<file path="config.mk">
export PLATFORM = asap7
export DESIGN_NAME = reg_writeback_queue_flat
export DESIGN_NICKNAME = d
export VERILOG_FILES = /design/src/rtl/reg_writeback_queue_pkg.sv /design/src/rtl/reg_writeback_queue_if.sv /design/src/rtl/reg_writeback_queue_wb_fifo.sv /design/src/rtl/reg_writeback_queue.sv /design/src/flat_wrapper.sv
export SDC_FILE = /design/constraint.sdc
export NUM_CORES = 1
export LEC_CHECK = 0
export ABC_AREA = 1
export BUFFER_PORTS_ARGS = -buffer_cell BUFx3_ASAP7_75t_R
export CAP_MARGIN = 15
export CORE_AREA = 1 1 13.8 14
export CORNER = WC
export DETAILED_ROUTE_END_ITERATION = 16
export DIE_AREA = 0 0 14.8 15
export PLACE_DENSITY = 0.79
export SLEW_MARGIN = 5
export SYNTH_ARGS = -nofsm -noshare
export SYNTH_HDL_FRONTEND = slang
export SYNTH_SLANG_ARGS = --single-unit
</file>
<file path="constraint.sdc">
# times in ps, capacitances in fF
create_clock -name CLK -period 380 [get_ports CLK]
set_clock_uncertainty 20 [all_clocks]
set_input_delay 19 -clock CLK [delete_from_list [all_inputs] [get_ports CLK]]
set_output_delay 19 -clock CLK [all_outputs]
set_load 3 [all_outputs]
</file>
<file path="src/rtl/reg_writeback_queue_pkg.sv">
// rtl/reg_writeback_queue_pkg.sv - processor-wide register-writeback types and widths
//
// Purpose: register-file geometry shared by the writeback stage, decode and the
//          register file itself, plus the queued write entry type.
// Ports:   none (package).

package reg_writeback_queue_pkg;

   localparam int DATA_W   = 16;  // register file DataIn width
   localparam int ADDR_W   = 4;   // 16 architectural registers
   localparam int WB_DEPTH = 4;   // default writeback queue depth

   typedef struct packed {
      logic [ADDR_W-1:0] addr;
      logic [DATA_W-1:0] data;
   } wb_entry_t;

endpackage

</file>
<file path="src/rtl/reg_writeback_queue_if.sv">
// rtl/reg_writeback_queue_if.sv - request, register-file and hazard signals of the writeback queue
//
// Purpose: bundles the ALU/load request handshakes, the register file write port
//          and the decode hazard check into one interface.
// Ports:   slave modport is the queue side; master modport is the surrounding
//          pipeline (ALU, load unit, register file, decode).

interface reg_writeback_queue_if
   import reg_writeback_queue_pkg::*;
#(
   parameter int DEPTH = WB_DEPTH
);

   localparam int CNT_W = $clog2(DEPTH + 1);

   logic              AluValid;
   logic [ADDR_W-1:0] AluAddr;
   logic [DATA_W-1:0] AluData;
   logic              AluReady;

   logic              MemValid;
   logic [ADDR_W-1:0] MemAddr;
   logic [DATA_W-1:0] MemData;
   logic              MemReady;

   logic              Hold;
   logic              Write;
   logic [ADDR_W-1:0] WriteAddr;
   logic [DATA_W-1:0] DataIn;

   logic [ADDR_W-1:0] ChkAddrA;
   logic [ADDR_W-1:0] ChkAddrB;
   logic              HazardA;
   logic              HazardB;

   logic [CNT_W-1:0]  Count;

   modport slave (
      input  AluValid, AluAddr, AluData,
      output AluReady,
      input  MemValid, MemAddr, MemData,
      output MemReady,
      input  Hold,
      output Write, WriteAddr, DataIn,
      input  ChkAddrA, ChkAddrB,
      output HazardA, HazardB,
      output Count
   );

   modport master (
      output AluValid, AluAddr, AluData,
      input  AluReady,
      output MemValid, MemAddr, MemData,
      input  MemReady,
      output Hold,
      input  Write, WriteAddr, DataIn,
      output ChkAddrA, ChkAddrB,
      input  HazardA, HazardB,
      input  Count
   );

endinterface

</file>
<file path="src/rtl/reg_writeback_queue_wb_fifo.sv">
// rtl/reg_writeback_queue_wb_fifo.sv - in-order DEPTH-entry storage for pending register writes
//
// Purpose: circular buffer of wb_entry_t with head/tail pointers and occupancy.
//          The caller guarantees push only when not full and pop only when not empty.
// Ports:   clk, rst_n      clock, asynchronous active-low reset
//          push/push_entry  write push_entry at tail
//          pop              retire the head entry
//          head_entry       entry at head (meaningful when count != 0)
//          entries          raw storage, for hazard comparison
//          valid_vec        per-slot occupancy flag
//          count            occupied entries

module wb_fifo
   import reg_writeback_queue_pkg::*;
#(
   parameter  int DEPTH = WB_DEPTH,
   localparam int PTR_W = $clog2(DEPTH),
   localparam int CNT_W = $clog2(DEPTH + 1)
) (
   input  logic             clk,
   input  logic             rst_n,
   input  logic             push,
   input  wb_entry_t        push_entry,
   input  logic             pop,
   output wb_entry_t        head_entry,
   output wb_entry_t        entries [DEPTH],
   output logic [DEPTH-1:0] valid_vec,
   output logic [CNT_W-1:0] count
);

   logic [PTR_W-1:0] head_q, head_d;
   logic [PTR_W-1:0] tail_q, tail_d;
   logic [CNT_W-1:0] count_q, count_d;
   wb_entry_t        mem_q [DEPTH];
   wb_entry_t        mem_d [DEPTH];
   logic [PTR_W-1:0] rel;

   // DEPTH is a power of two, so pointer overflow is the modulo-DEPTH wrap.
   always_comb begin
      head_d  = head_q;
      tail_d  = tail_q;
      count_d = count_q;
      mem_d   = mem_q;
      if (push) begin
         mem_d[tail_q] = push_entry;
         tail_d        = tail_q + PTR_W'(1);
      end
      if (pop) begin
         head_d = head_q + PTR_W'(1);
      end
      if (push && !pop) begin
         count_d = count_q + CNT_W'(1);
      end else if (pop && !push) begin
         count_d = count_q - CNT_W'(1);
      end
   end

   always_ff @(posedge clk or negedge rst_n) begin
      if (!rst_n) begin
         head_q  <= '0;
         tail_q  <= '0;
         count_q <= '0;
         for (int i = 0; i < DEPTH; i++) begin
            mem_q[i] <= '0;
         end
      end else begin
         head_q  <= head_d;
         tail_q  <= tail_d;
         count_q <= count_d;
         mem_q   <= mem_d;
      end
   end

   // A slot is occupied when its distance from head (mod DEPTH) is below count.
   always_comb begin
      valid_vec = '0;
      rel       = '0;
      for (int i = 0; i < DEPTH; i++) begin
         rel          = PTR_W'(i) - head_q;
         valid_vec[i] = CNT_W'(rel) < count_q;
      end
   end

   assign head_entry = mem_q[head_q];
   assign entries    = mem_q;
   assign count      = count_q;

endmodule

</file>
<file path="src/rtl/reg_writeback_queue.sv">
// rtl/reg_writeback_queue.sv - writeback queue between ALU/load results and the register file
//
// Purpose: accepts at most one register write per cycle (load before ALU), holds
//          them in order, drains one per cycle to the register file unless held,
//          and flags decode reads whose register still has a queued write.
// Ports:   CLK     system clock
//          RST_N   asynchronous active-low reset; discards all queued writes
//          bus     reg_writeback_queue_if slave: Alu*/Mem* requests, Hold,
//                  Write/WriteAddr/DataIn, ChkAddrA/B, HazardA/B, Count

module reg_writeback_queue
   import reg_writeback_queue_pkg::*;
#(
   parameter int DEPTH = WB_DEPTH
) (
   input  logic                 CLK,
   input  logic                 RST_N,
   reg_writeback_queue_if.slave bus
);

   localparam int CNT_W = $clog2(DEPTH + 1);
   localparam logic [CNT_W-1:0] FULL_CNT = CNT_W'(DEPTH);

   logic             push;
   logic             pop;
   logic             not_full;
   logic             not_empty;
   wb_entry_t        push_entry;
   wb_entry_t        head_entry;
   wb_entry_t        entries [DEPTH];
   logic [DEPTH-1:0] valid_vec;
   logic [CNT_W-1:0] count;

   wb_fifo #(
      .DEPTH (DEPTH)
   ) u_fifo (
      .clk        (CLK),
      .rst_n      (RST_N),
      .push       (push),
      .push_entry (push_entry),
      .pop        (pop),
      .head_entry (head_entry),
      .entries    (entries),
      .valid_vec  (valid_vec),
      .count      (count)
   );

   assign not_full  = (count != FULL_CNT);
   assign not_empty = (count != '0);

   // The load is the older instruction, so it takes the single enqueue slot.
   // Readiness depends only on registered occupancy: no pass-through when full.
   assign bus.MemReady = not_full;
   assign bus.AluReady = not_full && !bus.MemValid;

   always_comb begin
      push       = 1'b0;
      push_entry = '0;
      if (bus.MemValid && not_full) begin
         push       = 1'b1;
         push_entry = '{addr: bus.MemAddr, data: bus.MemData};
      end else if (bus.AluValid && not_full) begin
         push       = 1'b1;
         push_entry = '{addr: bus.AluAddr, data: bus.AluData};
      end
   end

   // Drain outputs come only from registered queue state; there is no bypass
   // from the request inputs.
   assign pop           = not_empty && !bus.Hold;
   assign bus.Write     = pop;
   assign bus.WriteAddr = not_empty ? head_entry.addr : '0;
   assign bus.DataIn    = not_empty ? head_entry.data : '0;

   // The entry being drained still counts; one being enqueued does not yet.
   always_comb begin
      bus.HazardA = 1'b0;
      bus.HazardB = 1'b0;
      for (int i = 0; i < DEPTH; i++) begin
         if (valid_vec[i] && (entries[i].addr == bus.ChkAddrA)) begin
            bus.HazardA = 1'b1;
         end
         if (valid_vec[i] && (entries[i].addr == bus.ChkAddrB)) begin
            bus.HazardB = 1'b1;
         end
      end
   end

   assign bus.Count = count;

endmodule
</file>
<file path="src/flat_wrapper.sv">
// flat-port wrapper written by rule: the top's interface ports become plain ports
module reg_writeback_queue_flat import reg_writeback_queue_pkg::*;
#(
   parameter int DEPTH = WB_DEPTH
)
  (CLK, RST_N, bus_AluValid, bus_AluAddr, bus_AluData, bus_AluReady, bus_MemValid, bus_MemAddr, bus_MemData, bus_MemReady, bus_Hold, bus_Write, bus_WriteAddr, bus_DataIn, bus_ChkAddrA, bus_ChkAddrB, bus_HazardA, bus_HazardB, bus_Count);
  reg_writeback_queue_if #(.DEPTH(DEPTH)) bus_i ();
  input  logic CLK;
  input  logic RST_N;
  input wire logic [$bits(bus_i.AluValid)-1:0] bus_AluValid;
  input wire logic [$bits(bus_i.AluAddr)-1:0] bus_AluAddr;
  input wire logic [$bits(bus_i.AluData)-1:0] bus_AluData;
  output wire logic [$bits(bus_i.AluReady)-1:0] bus_AluReady;
  input wire logic [$bits(bus_i.MemValid)-1:0] bus_MemValid;
  input wire logic [$bits(bus_i.MemAddr)-1:0] bus_MemAddr;
  input wire logic [$bits(bus_i.MemData)-1:0] bus_MemData;
  output wire logic [$bits(bus_i.MemReady)-1:0] bus_MemReady;
  input wire logic [$bits(bus_i.Hold)-1:0] bus_Hold;
  output wire logic [$bits(bus_i.Write)-1:0] bus_Write;
  output wire logic [$bits(bus_i.WriteAddr)-1:0] bus_WriteAddr;
  output wire logic [$bits(bus_i.DataIn)-1:0] bus_DataIn;
  input wire logic [$bits(bus_i.ChkAddrA)-1:0] bus_ChkAddrA;
  input wire logic [$bits(bus_i.ChkAddrB)-1:0] bus_ChkAddrB;
  output wire logic [$bits(bus_i.HazardA)-1:0] bus_HazardA;
  output wire logic [$bits(bus_i.HazardB)-1:0] bus_HazardB;
  output wire logic [$bits(bus_i.Count)-1:0] bus_Count;
  assign bus_i.AluValid = bus_AluValid;
  assign bus_i.AluAddr = bus_AluAddr;
  assign bus_i.AluData = bus_AluData;
  assign bus_AluReady = bus_i.AluReady;
  assign bus_i.MemValid = bus_MemValid;
  assign bus_i.MemAddr = bus_MemAddr;
  assign bus_i.MemData = bus_MemData;
  assign bus_MemReady = bus_i.MemReady;
  assign bus_i.Hold = bus_Hold;
  assign bus_Write = bus_i.Write;
  assign bus_WriteAddr = bus_i.WriteAddr;
  assign bus_DataIn = bus_i.DataIn;
  assign bus_i.ChkAddrA = bus_ChkAddrA;
  assign bus_i.ChkAddrB = bus_ChkAddrB;
  assign bus_HazardA = bus_i.HazardA;
  assign bus_HazardB = bus_i.HazardB;
  assign bus_Count = bus_i.Count;
  reg_writeback_queue #(.DEPTH(DEPTH)) u_core (.CLK(CLK), .RST_N(RST_N), .bus(bus_i));
endmodule
</file>
## Word level (Yosys, flattened, before mapping)

Cells that the tools add are included.
Widths: inputs -> output; s select.

| word-level totals | value |
|---|---|
| register bits after elaboration | 87 |
| bits of input ports | 53 |
| output and inout bits | 28 |
| word-level logic and storage cells | 80 |

| operators by class | value |
|---|---|
| $add $sub $neg | 8 |
| $lt $le $gt $ge | 7 |
| equal/unequal tests | 9 |
| mux-type cells | 22 |
| bitwise logic cells | 2 |
| reduce and logical (&&, ||, !) cells | 21 |

Operators by type and width:

| operator | count |
|---|---|
| $mux 20 | 5 |
| $bwmux 80 | 1 |
| $bmux 20 s2 | 1 |
| $demux 20 s2 | 1 |
| $eq 4x4->1 | 8 |
| $mux 16 | 1 |
| $logic_and 1x1->1 | 15 |
| $lt 2x3->1 | 4 |
| $mux 1 | 10 |
| $ge 3x3->1 const B | 2 |
| $mux 3 | 2 |
| $not 2->3 | 2 |
| $add 2x1->2 const B | 2 |
| $logic_not 1->1 | 4 |
| $mux 4 | 1 |
| $sub 1x2->2 const A | 2 |
| $sub 2x2->2 const A | 2 |
| $add 3x1->3 const B | 1 |
| $lt 3x1->1 const B | 1 |
| $ne 3x3->1 const B | 1 |
| $reduce_bool 3->1 | 1 |
| $sub 3x1->3 const B | 1 |
| $reduce_bool 2->1 | 1 |

## Longest topological paths before layout

Gate-level depths: netlist of run 1.

| logic depth | value |
|---|---|
| word-level depth | 8 |
| mapped depth | 8 |
| depth with buffers taken out | 7 |

## Cells and area by module

From an unflattened synthesis of run 1, not the netlist that was laid out.

| second synthesis, totals | value |
|---|---|
| cell total of the unflattened synthesis | 709 |
| area, all modules | 92.787 µm² |

Modules (own cells, without submodules):

| module | times used | cells an instance | area an instance (µm²) |
|---|---|---|---|
| wb_fifo | 1 | 515 | 73.483 |
| reg_writeback_queue | 1 | 194 | 19.304 |

## Worst setup path after synthesis of run 1

No wires, ideal clock.

| timing path | value |
|---|---|
| kind | reg-to-reg |
| start point | register u_core.u_fifo.count_q[2], in the netlist u_core.u_fifo.count[2] |
| end point | register u_core.u_fifo.count_q[0], in the netlist u_core.u_fifo.count[0] |
| library setup time | 34.8 ps |
| arrival | 365.7 ps |
| data required time | 325.2 ps |
| setup slack | -40.4 ps |
| stages on the path, launching flop included | 8 |
| buffers on the path | 1 |
| period minus slack after synthesis | 420.4 ps |
| cell sequence | DFFASRHQNx1 -> INVx2 -> BUFx4f -> OAI21x1 -> INVx3 -> NAND2x2 -> NAND2x1 -> XOR2x2 |

RTL lines:

| what | line | RTL |
|---|---|---|
| start, declared | reg_writeback_queue_wb_fifo.sv:33 | `logic [CNT_W-1:0] count_q, count_d;` |
| start signal, assigned | reg_writeback_queue_wb_fifo.sv:69 | `count_q <= count_d;` |
| $reduce_bool 3->1 (*) | reg_writeback_queue.sv:49 | `assign not_empty = (count != '0);` |
| $logic_and 1x1->1 (*) | reg_writeback_queue.sv:70 | `assign pop = not_empty && !bus.Hold;` |
| via bus_Write | flat_wrapper.sv:19 | `output wire logic [$bits(bus_i.Write)-1:0] bus_Write;` |
| $logic_not 1->1 | reg_writeback_queue_wb_fifo.sv:51 | `if (push && !pop) begin` |
| $logic_and 1x1->1 | reg_writeback_queue_wb_fifo.sv:51 |  |
| $mux 3 or $reduce_bool 2->1 (tied branches) | -- |  |

The timed path passes the listed nets; every way through them passes the cells marked *.
A chain may end at the register's enable or synchronous reset.

## Final worst setup path of run 1

| timing path | value |
|---|---|
| start point | register u_core.u_fifo.head_q[1] |
| end point | output port bus_DataIn[4] |

| between the ends | value |
|---|---|
| longest elaborated chain between the ends | 5 |

Ends and longest elaborated chain:

| what | line | RTL |
|---|---|---|
| start, declared | reg_writeback_queue_wb_fifo.sv:31 | `logic [PTR_W-1:0] head_q, head_d;` |
| start signal, assigned | reg_writeback_queue_wb_fifo.sv:60 | `head_q <= '0;` |
| start signal, assigned | reg_writeback_queue_wb_fifo.sv:67 | `head_q <= head_d;` |
| $not 2->3 (implied by the code) | reg_writeback_queue_wb_fifo.sv:84 | `assign head_entry = mem_q[head_q];` |
| $bmux 20 s2 | reg_writeback_queue_wb_fifo.sv:84 |  |
| $mux 20 (implied by the code) (2 in series) | reg_writeback_queue_wb_fifo.sv:84 |  |
| $mux 16 | reg_writeback_queue.sv:73 | `assign bus.DataIn = not_empty ? head_entry.data : '0;` |
| end, declared | flat_wrapper.sv:21 | `output wire logic [$bits(bus_i.DataIn)-1:0] bus_DataIn;` |

No other way between the ends. The select of a mux whose other input is x is not followed.

==> flow_summary.html, run 1 <==
<table>
<tr><th>Metric</th><th>Value</th></tr>
<tr><th colspan="2">Status</th></tr>
<tr><td>Run status</td><td>finished with violations</td></tr>
<tr><td>Failing checks</td><td>setup timing</td></tr>
<tr><th colspan="2">Global route</th></tr>
<tr><td>First-pass GRT wire length</td><td>3390 µm</td></tr>
<tr><td>Total global routing track utilization</td><td>12.1%</td></tr>
<tr><td>Number of global-route vias before repair</td><td>6818</td></tr>
<tr><td>Remaining global-route overflow</td><td>0</td></tr>
<tr><td>Maximum number of pins on one net before global-route repair</td><td>44</td></tr>
<tr><th colspan="2">Detailed routing</th></tr>
<tr><td>Total length of routed M3 wires</td><td>1300 µm</td></tr>
<tr><td>Routed WL per cell</td><td>2.20 µm</td></tr>
<tr><td>Remaining antenna violation count</td><td>0</td></tr>
<tr><td>Post-DR vias/cell</td><td>6.73</td></tr>
<tr><td>Final wirelength</td><td>2410 µm</td></tr>
<tr><td>Number of detailed-route iterations in the first pass</td><td>4</td></tr>
<tr><td>Vias after detailed routing</td><td>7381</td></tr>
<tr><td>Routed length on M2</td><td>703 µm</td></tr>
<tr><td>Detail Route M4 WL</td><td>310 µm</td></tr>
<tr><td>Detailed-route DRC error count</td><td>0</td></tr>
<tr><td>Highest layer used for signal routing</td><td>M5</td></tr>
<tr><td>DRT iter0 DRCs</td><td>134</td></tr>
<tr><th colspan="2">STA</th></tr>
<tr><td>Unrepaired setup endpoints after global routing</td><td>yes</td></tr>
<tr><td>Period Utilization, post-route</td><td>128%</td></tr>
<tr><td>Final critical-path required period</td><td>488 ps</td></tr>
<tr><td>WHS</td><td>0.575 ps</td></tr>
<tr><td>Worst Slack Setup Final</td><td>-108 ps</td></tr>
<tr><td>Rel. slew slack</td><td>57.5%</td></tr>
<tr><td>Final hold vios</td><td>0</td></tr>
<tr><td>Achievable clock frequency</td><td>2050 MHz</td></tr>
<tr><td>Fin. max-slew vios</td><td>0</td></tr>
<tr><td>Final Setup Violations</td><td>107</td></tr>
<tr><td>Pin slew with the least headroom to its limit</td><td>136 ps</td></tr>
<tr><th colspan="2">Floorplanning</th></tr>
<tr><td>Core ar.</td><td>162 µm²</td></tr>
<tr><td>Die outline width</td><td>14.8 µm</td></tr>
<tr><td>Number of ports placed on the die boundary</td><td>81</td></tr>
<tr><td>Die Y</td><td>15 µm</td></tr>
<tr><td>Standard-cell row count</td><td>47</td></tr>
<tr><td>Die Area</td><td>222 µm²</td></tr>
<tr><td>Starting Density</td><td>53.8%</td></tr>
<tr><th colspan="2">Setup path</th></tr>
<tr><td>Maximum fanout count along the critical path</td><td>5</td></tr>
<tr><td>Worst reg2reg path depth</td><td>9</td></tr>
<tr><td>Crit path from</td><td>u_core.u_fifo.head_q[1]</td></tr>
<tr><td>Launch point of the worst reg-to-reg path</td><td>u_core.u_fifo.count[0]</td></tr>
<tr><td>Data required time of the worst path</td><td>341 ps</td></tr>
<tr><td>Setup CP Type</td><td>reg2out</td></tr>
<tr><td>Nature of the critical path startpoint</td><td>flip-flop</td></tr>
<tr><td>Data arrival time at the worst-slack endpoint</td><td>449 ps</td></tr>
<tr><td>Reg2reg setup slack</td><td>-58 ps</td></tr>
<tr><td>End point of the critical path</td><td>bus_DataIn[4]</td></tr>
<tr><td>Endpoint of the most critical register-to-register path</td><td>u_core.u_fifo.entries[33]</td></tr>
<tr><td>Kind of capture point of the worst setup path</td><td>output pin</td></tr>
<tr><th colspan="2">Yosys</th></tr>
<tr><td>Yosys warning total</td><td>1</td></tr>
<tr><td>Area of the mapped netlist</td><td>87.1 µm²</td></tr>
<tr><td>Number of flip-flops and latches in the synthesized netlist</td><td>87</td></tr>
<tr><td>Top post-synthesis cells by area</td><td>DFFASRHQNx1 (38%), AOI21x1 (12%), NOR2x1 (11%)</td></tr>
<tr><td>Gate count after technology mapping</td><td>619</td></tr>
<tr><td>Distinct cell type count after synthesis</td><td>27</td></tr>
<tr><td>Share of the synthesized area in the top cell type</td><td>37.9%</td></tr>
<tr><td>Register area share after synthesis</td><td>37.9%</td></tr>
<tr><td>Post-synth top flop</td><td>DFFASRHQNx1</td></tr>
<tr><td>Leading area contributor after synthesis</td><td>DFFASRHQNx1</td></tr>
<tr><td>Async set or reset register ratio after synthesis</td><td>100%</td></tr>
<tr><td>Mean cell area of the mapped netlist</td><td>0.141 µm²</td></tr>
<tr><th colspan="2">Power and ir drop</th></tr>
<tr><td>Internal Power</td><td>1.19 mW</td></tr>
<tr><td>Maximum vdd drop</td><td>4470 µV</td></tr>
<tr><td>Sequential Power Share</td><td>22.4%</td></tr>
<tr><td>Switching power summed over all nets</td><td>864 µW</td></tr>
<tr><td>Power per cell area</td><td>16400 nW/µm²</td></tr>
<tr><td>Part of the total power dissipated in combinational logic</td><td>71.2%</td></tr>
<tr><td>Sw Share</td><td>42.0%</td></tr>
<tr><td>Leak Pwr</td><td>1440 nW</td></tr>
<tr><td>Total design power</td><td>2.06 mW</td></tr>
<tr><td>Share of total power in the clock network</td><td>6.4%</td></tr>
<tr><th colspan="2">CTS</th></tr>
<tr><td>Number of buffers created by CTS</td><td>9</td></tr>
<tr><td>Clock Tree Buf Depth</td><td>2</td></tr>
<tr><td>Worst-skew pair later-pin latency</td><td>97 ps</td></tr>
<tr><td>H-tree depth</td><td>3</td></tr>
<tr><td>Total number of clock tree sinks</td><td>87</td></tr>
<tr><td>Clock tree from TritonCTS</td><td>built</td></tr>
<tr><td>Reg clk slew, reported paths</td><td>43 ps</td></tr>
<tr><td>Root buffer cell</td><td>BUFx4</td></tr>
<tr><th colspan="2">Final layout</th></tr>
<tr><td>Final #Nets</td><td>1050</td></tr>
<tr><td>Number of inserted diodes</td><td>0</td></tr>
<tr><td>Final core area utilization</td><td>77.6%</td></tr>
<tr><td>Ratio of cells with drive above 1 in the final layout</td><td>53.2%</td></tr>
<tr><td>Area overhead of the layout relative to synthesis</td><td>44.1%</td></tr>
<tr><th colspan="2">Hold path</th></tr>
<tr><td>Number of cells on the worst hold path</td><td>5</td></tr>
<tr><td>Classification of the worst-slack hold path</td><td>in2reg</td></tr>
<tr><th colspan="2">Place</th></tr>
<tr><td>Half-perimeter wire length of the detailed placement result</td><td>1390 µm</td></tr>
<tr><td>Number of buffer cells added on primary ports</td><td>80</td></tr>
<tr><td>Placer Congestion</td><td>0.557</td></tr>
<tr><th colspan="2">Job</th></tr>
<tr><td>Max cap viols</td><td>0</td></tr>
</table>
[placed cells by master (no fill, tap or decap), drive strengths merged, types with 20 or more instances in the layout]
cell and instances:
AND2 31, AOI22 24, AO22 20, INV 95, AOI21 86, NOR2 106
TIEHI 87, OA21 42, BUF 330, OA22 20, DFFASRHQN 87, NAND2 28
XOR2 35
[cell families (layout without fill, tap and decap cells)]
logic type,count (synthesis),after routing,share of synthesized area [%]
buf+inv,130,425,10.5
compound gates,200,200,27.8
flops,87,87,37.9
simple gates,166,168,17.3
xor+xnor,35,35,6.45
other cells,1,87,0.0502
[layer usage]
layer | vias up | global-route usage (%)
M6 | 0 | 0
M7 | - | 0
M2 | 3998 | 25.9
M1 | 2667 | -
M4 | 97 | 2.67
M3 | 619 | 26.4
M5 | 0 | 3.81
[sequential cells by signal, summed over array words and instances, names as in the netlist]
name / cells
u_core.u_fifo.entries: 80
u_core.u_fifo.head_q: 2
u_core.u_fifo.tail_q: 2
u_core.u_fifo.count: 3
[synth_stat cells (2+ instances only)]
library cell and n:
OA21x2 42, BUFx12f 6, OA22x2 20, XOR2x2 35
AND2x2 25, DFFASRHQNx1 87, AOI21x1 86, AOI22x1 24
BUFx4f 8, INVx1 80, NAND2x1 25, AO21x1 2
NAND2x2 3, INVx6 9, BUFx3 4, OAI21x1 6
BUFx2 20, NOR2x1 106, AO22x1 20, AND2x4 4
[area by class of cell]
| cell class | instances | area [µm²] |
|---|---|---|
| tap | 94 | 2.74 |
| multi-input combinational | 403 | 48.1 |
| timing repair buffer | 318 | 31.4 |
| clock inverter | 4 | 0.335 |
| clock buffer | 12 | 1.37 |
| inverter | 91 | 4.77 |
| sequential | 87 | 33.0 |
| tie | 87 | 3.81 |
| fill | 597 | 36.2 |
[power by group through the flow]
stage | registers [mW] | clock network [mW] | logic, mW
3_3_place_gp | 0.464 | 0 | 1.12
5_1_grt | 0.467 | 0.137 | 1.51
3_5_place_dp | 0.466 | 0 | 1.13
6_report | 0.462 | 0.132 | 1.47
2_1_floorplan | 0.462 | 0 | 0.910
4_1_cts | 0.459 | 0.129 | 1.31
[worst min path at each step]
stage                           endpoint  slack (ps)       startpoint
2_1_floorplan     u_core.u_fifo.count[0]         -29            RST_N
3_3_place_gp   u_core.u_fifo.entries[41]          40            RST_N
3_5_place_dp   u_core.u_fifo.entries[41]          42            RST_N
4_1_cts        u_core.u_fifo.entries[74]        0.01  bus_MemData[14]
5_1_grt        u_core.u_fifo.entries[42]          -4   bus_AluData[2]
6_report        u_core.u_fifo.entries[2]         0.6   bus_AluData[2]
[timing repair]
item / 4_1_cts / 5_1_grt
setup endpoints to repair: 107 / 113
hold endpoints to repair: 124 / 14
hold buffers: 91 / 7
gates cloned: 4 / 8
setup buffers: 39 / 29
pin swaps: 20 / 36
[worst max-delay path, stage by stage, from the launching register on]
cell and delay (ps):
DFFASRHQNx1 110, BUFx3 45, AND2x4 40, BUFx6f 34, AO22x1 45, OA22x2 41, BUFx3 33
[per-stage QoR]
step | TNS, ps | cell area [µm²] | worst slack (ps) | instances
floorplan | -2388 | 92.1 | -32.1 | 705
global placement | -317 | 103 | -14.9 | 905
detailed placement | -539 | 103 | -17.6 | 905
CTS | -5247 | 119 | -96.4 | 1055
global route | -5664 | 125 | -117 | 1096
finish | -4741 | 125 | -108 | 1096
(Power assumes the default switching activity.)
==> run 2: changes to the inputs <==
==> constraint.sdc (replaced) <==
# times in ps, capacitances in fF
create_clock -name CLK -period 380 [get_ports CLK]
set_clock_uncertainty 20 [all_clocks]
set_input_delay 76 -clock CLK [delete_from_list [all_inputs] [get_ports CLK]]
set_output_delay 76 -clock CLK [all_outputs]
set_load 3 [all_outputs]
==> run 2 against run 1 <==
The run still ends with setup timing unresolved. Setup slack got worse by 53 ps. Hold slack better by 5.2 ps. Combinational power up 4%. Cell area down 1.3%. Largest cell class unchanged. Largest power group unchanged. Highest routed layer unchanged.
==> flow_summary.html, run 2 (same netlist as run 1, synthesis figures left out) <==
<table>
<tr><th>Metric</th><th>Value</th></tr>
<tr><th colspan="2">Status</th></tr>
<tr><td>Run status</td><td>finished with violations</td></tr>
<tr><td>Failing checks</td><td>setup timing</td></tr>
<tr><th colspan="2">STA</th></tr>
<tr><td>Final critical-path required period</td><td>541 ps</td></tr>
<tr><td>Unrepaired setup endpoints after global routing</td><td>yes</td></tr>
<tr><td>Pin slew with the least headroom to its limit</td><td>136 ps</td></tr>
<tr><td>Achievable clock frequency</td><td>1850 MHz</td></tr>
<tr><td>Final Setup Violations</td><td>115</td></tr>
<tr><td>Final hold vios</td><td>0</td></tr>
<tr><td>Rel. slew slack</td><td>57.5%</td></tr>
<tr><td>WHS</td><td>5.81 ps</td></tr>
<tr><td>Worst Slack Setup Final</td><td>-161 ps</td></tr>
<tr><td>Period Utilization, post-route</td><td>142%</td></tr>
<tr><td>Fin. max-slew vios</td><td>0</td></tr>
<tr><td>Final-layout setup total negative slack</td><td>-10922 ps</td></tr>
<tr><th colspan="2">CTS</th></tr>
<tr><td>Number of buffers created by CTS</td><td>9</td></tr>
<tr><td>Clock Tree Buf Depth</td><td>2</td></tr>
<tr><td>Clock tree from TritonCTS</td><td>built</td></tr>
<tr><td>Root buffer cell</td><td>BUFx4</td></tr>
<tr><td>Worst-skew pair later-pin latency</td><td>96 ps</td></tr>
<tr><td>H-tree depth</td><td>3</td></tr>
<tr><td>Reg clk slew, reported paths</td><td>43 ps</td></tr>
<tr><td>Total number of clock tree sinks</td><td>87</td></tr>
<tr><th colspan="2">Power and ir drop</th></tr>
<tr><td>Power per cell area</td><td>17200 nW/µm²</td></tr>
<tr><td>Maximum vdd drop</td><td>4890 µV</td></tr>
<tr><td>Leak Pwr</td><td>1430 nW</td></tr>
<tr><th colspan="2">Global route</th></tr>
<tr><td>First-pass GRT wire length</td><td>3280 µm</td></tr>
<tr><td>M3 global-route usage</td><td>25.5%</td></tr>
<tr><td>Number of global-route vias before repair</td><td>6423</td></tr>
<tr><td>Total global routing track utilization</td><td>11.8%</td></tr>
<tr><td>M4 track demand over resource in global routing</td><td>2.34%</td></tr>
<tr><td>Global routing usage on M2</td><td>25.7%</td></tr>
<tr><td>Most Used Layer, Global Route</td><td>M2</td></tr>
<tr><td>Remaining global-route overflow</td><td>0</td></tr>
<tr><td>Maximum number of pins on one net before global-route repair</td><td>46</td></tr>
<tr><th colspan="2">Setup path</th></tr>
<tr><td>Reg2reg setup slack</td><td>-98 ps</td></tr>
<tr><td>Data required time of the worst path</td><td>284 ps</td></tr>
<tr><td>Nature of the critical path startpoint</td><td>flip-flop</td></tr>
<tr><td>Data arrival time at the worst-slack endpoint</td><td>445 ps</td></tr>
<tr><td>Maximum fanout count along the critical path</td><td>13</td></tr>
<tr><td>Setup CP Type</td><td>reg2out</td></tr>
<tr><td>Kind of capture point of the worst setup path</td><td>output pin</td></tr>
<tr><th colspan="2">Hold path</th></tr>
<tr><td>Classification of the worst-slack hold path</td><td>in2reg</td></tr>
<tr><th colspan="2">Detailed routing</th></tr>
<tr><td>Vias after detailed routing</td><td>6852</td></tr>
<tr><td>Final wirelength</td><td>2170 µm</td></tr>
<tr><td>Number of detailed-route iterations in the first pass</td><td>4</td></tr>
<tr><td>Post-DR vias/cell</td><td>6.72</td></tr>
<tr><td>Remaining antenna violation count</td><td>0</td></tr>
<tr><td>Routed length on M2</td><td>674 µm</td></tr>
<tr><td>Total length of routed M3 wires</td><td>1170 µm</td></tr>
<tr><td>DRT iter0 DRCs</td><td>153</td></tr>
<tr><td>Detailed-route DRC error count</td><td>0</td></tr>
<tr><td>Routed WL per cell</td><td>2.13 µm</td></tr>
<tr><td>Detail Route M4 WL</td><td>243 µm</td></tr>
<tr><th colspan="2">Final layout</th></tr>
<tr><td>Final #Nets</td><td>974</td></tr>
<tr><td>Ratio of cells with drive above 1 in the final layout</td><td>52.6%</td></tr>
<tr><td>Filler instances</td><td>652</td></tr>
<tr><td>Number of inserted diodes</td><td>0</td></tr>
<tr><td>Commonest non-fill, non-tap cells in the layout</td><td>DFFASRHQNx1 (87), TIEHIx1 (87), AOI21x1 (86)</td></tr>
<tr><td>Area overhead of the layout relative to synthesis</td><td>42.3%</td></tr>
<tr><td>Number of flip-flops under the largest register name</td><td>80</td></tr>
<tr><th colspan="2">Place</th></tr>
<tr><td>Placer Congestion</td><td>0.577</td></tr>
<tr><td>Number of buffer cells added on primary ports</td><td>80</td></tr>
<tr><td>Half-perimeter wire length of the detailed placement result</td><td>1460 µm</td></tr>
<tr><th colspan="2">Floorplanning</th></tr>
<tr><td>Core ar.</td><td>162 µm²</td></tr>
<tr><td>Number of ports placed on the die boundary</td><td>81</td></tr>
<tr><td>Die Y</td><td>15 µm</td></tr>
<tr><td>Standard-cell row count</td><td>47</td></tr>
<tr><td>Die outline width</td><td>14.8 µm</td></tr>
<tr><td>Die Area</td><td>222 µm²</td></tr>
<tr><td>Starting Density</td><td>53.8%</td></tr>
<tr><th colspan="2">Job</th></tr>
<tr><td>Max cap viols</td><td>0</td></tr>
</table>
==> run 2: repair_timing <==
| item | CTS | global route |
|---|---|---|
| endpoints found under the hold margin | 36 | 39 |
| hold buffers | 8 | 12 |
| resized for setup | 175 | 39 |
| endpoints found under the setup margin | 113 | 115 |
| setup buffers | 34 | 18 |
| pin swaps | 11 | 26 |
| cloned | 4 | 2 |
==> run 2: worst paths after layout <==
path                                        endpoint  cells after the start                      from
min                        u_core.u_fifo.entries[34]                      3           bus_MemData[14]
max reg2reg                u_core.u_fifo.entries[52]                     10    u_core.u_fifo.count[1]
min reg2reg                 u_core.u_fifo.entries[1]                      3  u_core.u_fifo.entries[1]
min in group asynchronous  u_core.u_fifo.entries[34]                      3                     RST_N
max                                   bus_DataIn[15]                      6   u_core.u_fifo.head_q[1]
max in group asynchronous  u_core.u_fifo.entries[73]                      3                     RST_N
==> run 2: layout make-up <==
cell class	count	area, µm²	share of cell area (%)
tie	87	3.81	3.07
clock buffer	10	1.12	0.906
timing repair buffer	244	27.6	22.3
multi-input combinational	401	49.7	40.1
sequential	87	33.0	26.6
clock inverter	6	1.21	0.977
inverter	91	4.77	3.85
tap	94	2.74	2.21
==> run 2: critical path, stage by stage (launching register included) <==
cell         delay [ps]
DFFASRHQNx1         114
INVx2                44
NOR2x2               33
BUFx6f               39
AO22x1               43
OA22x2               43
BUFx6f               30
==> run 2: per-layer routing <==
| layer | share of wire [%] | vias to the layer above |
|---|---|---|
| M1 | - | 2513 |
| M2 | 31 | 3771 |
| M3 | 54 | 488 |
| M4 | 11 | 80 |
| M5 | 3.8 | 0 |
| M6 | 0 | 0 |
| M7 | 0 | - |
==> run 2: stage by stage <==
stage	area, µm²	instances	power (mW)	utilization [%]	setup slack [ps]
floorplan	92.2	705	1.38	-	-32.1
global placement	106	930	1.62	65.4	-45.7
detailed placement	106	930	1.65	65.4	-52.2
CTS	120	992	2.05	74.4	-154
global route	124	1020	2.19	76.6	-176
finish	124	1020	2.13	76.6	-161
==> run 2: report_power, final <==
group	switching, mW	internal [mW]	total (mW)
Clock	0.0820	0.0501	0.132
Sequential	0.0707	0.393	0.464
Combinational	0.741	0.790	1.53
Total	0.894	1.23	2.13
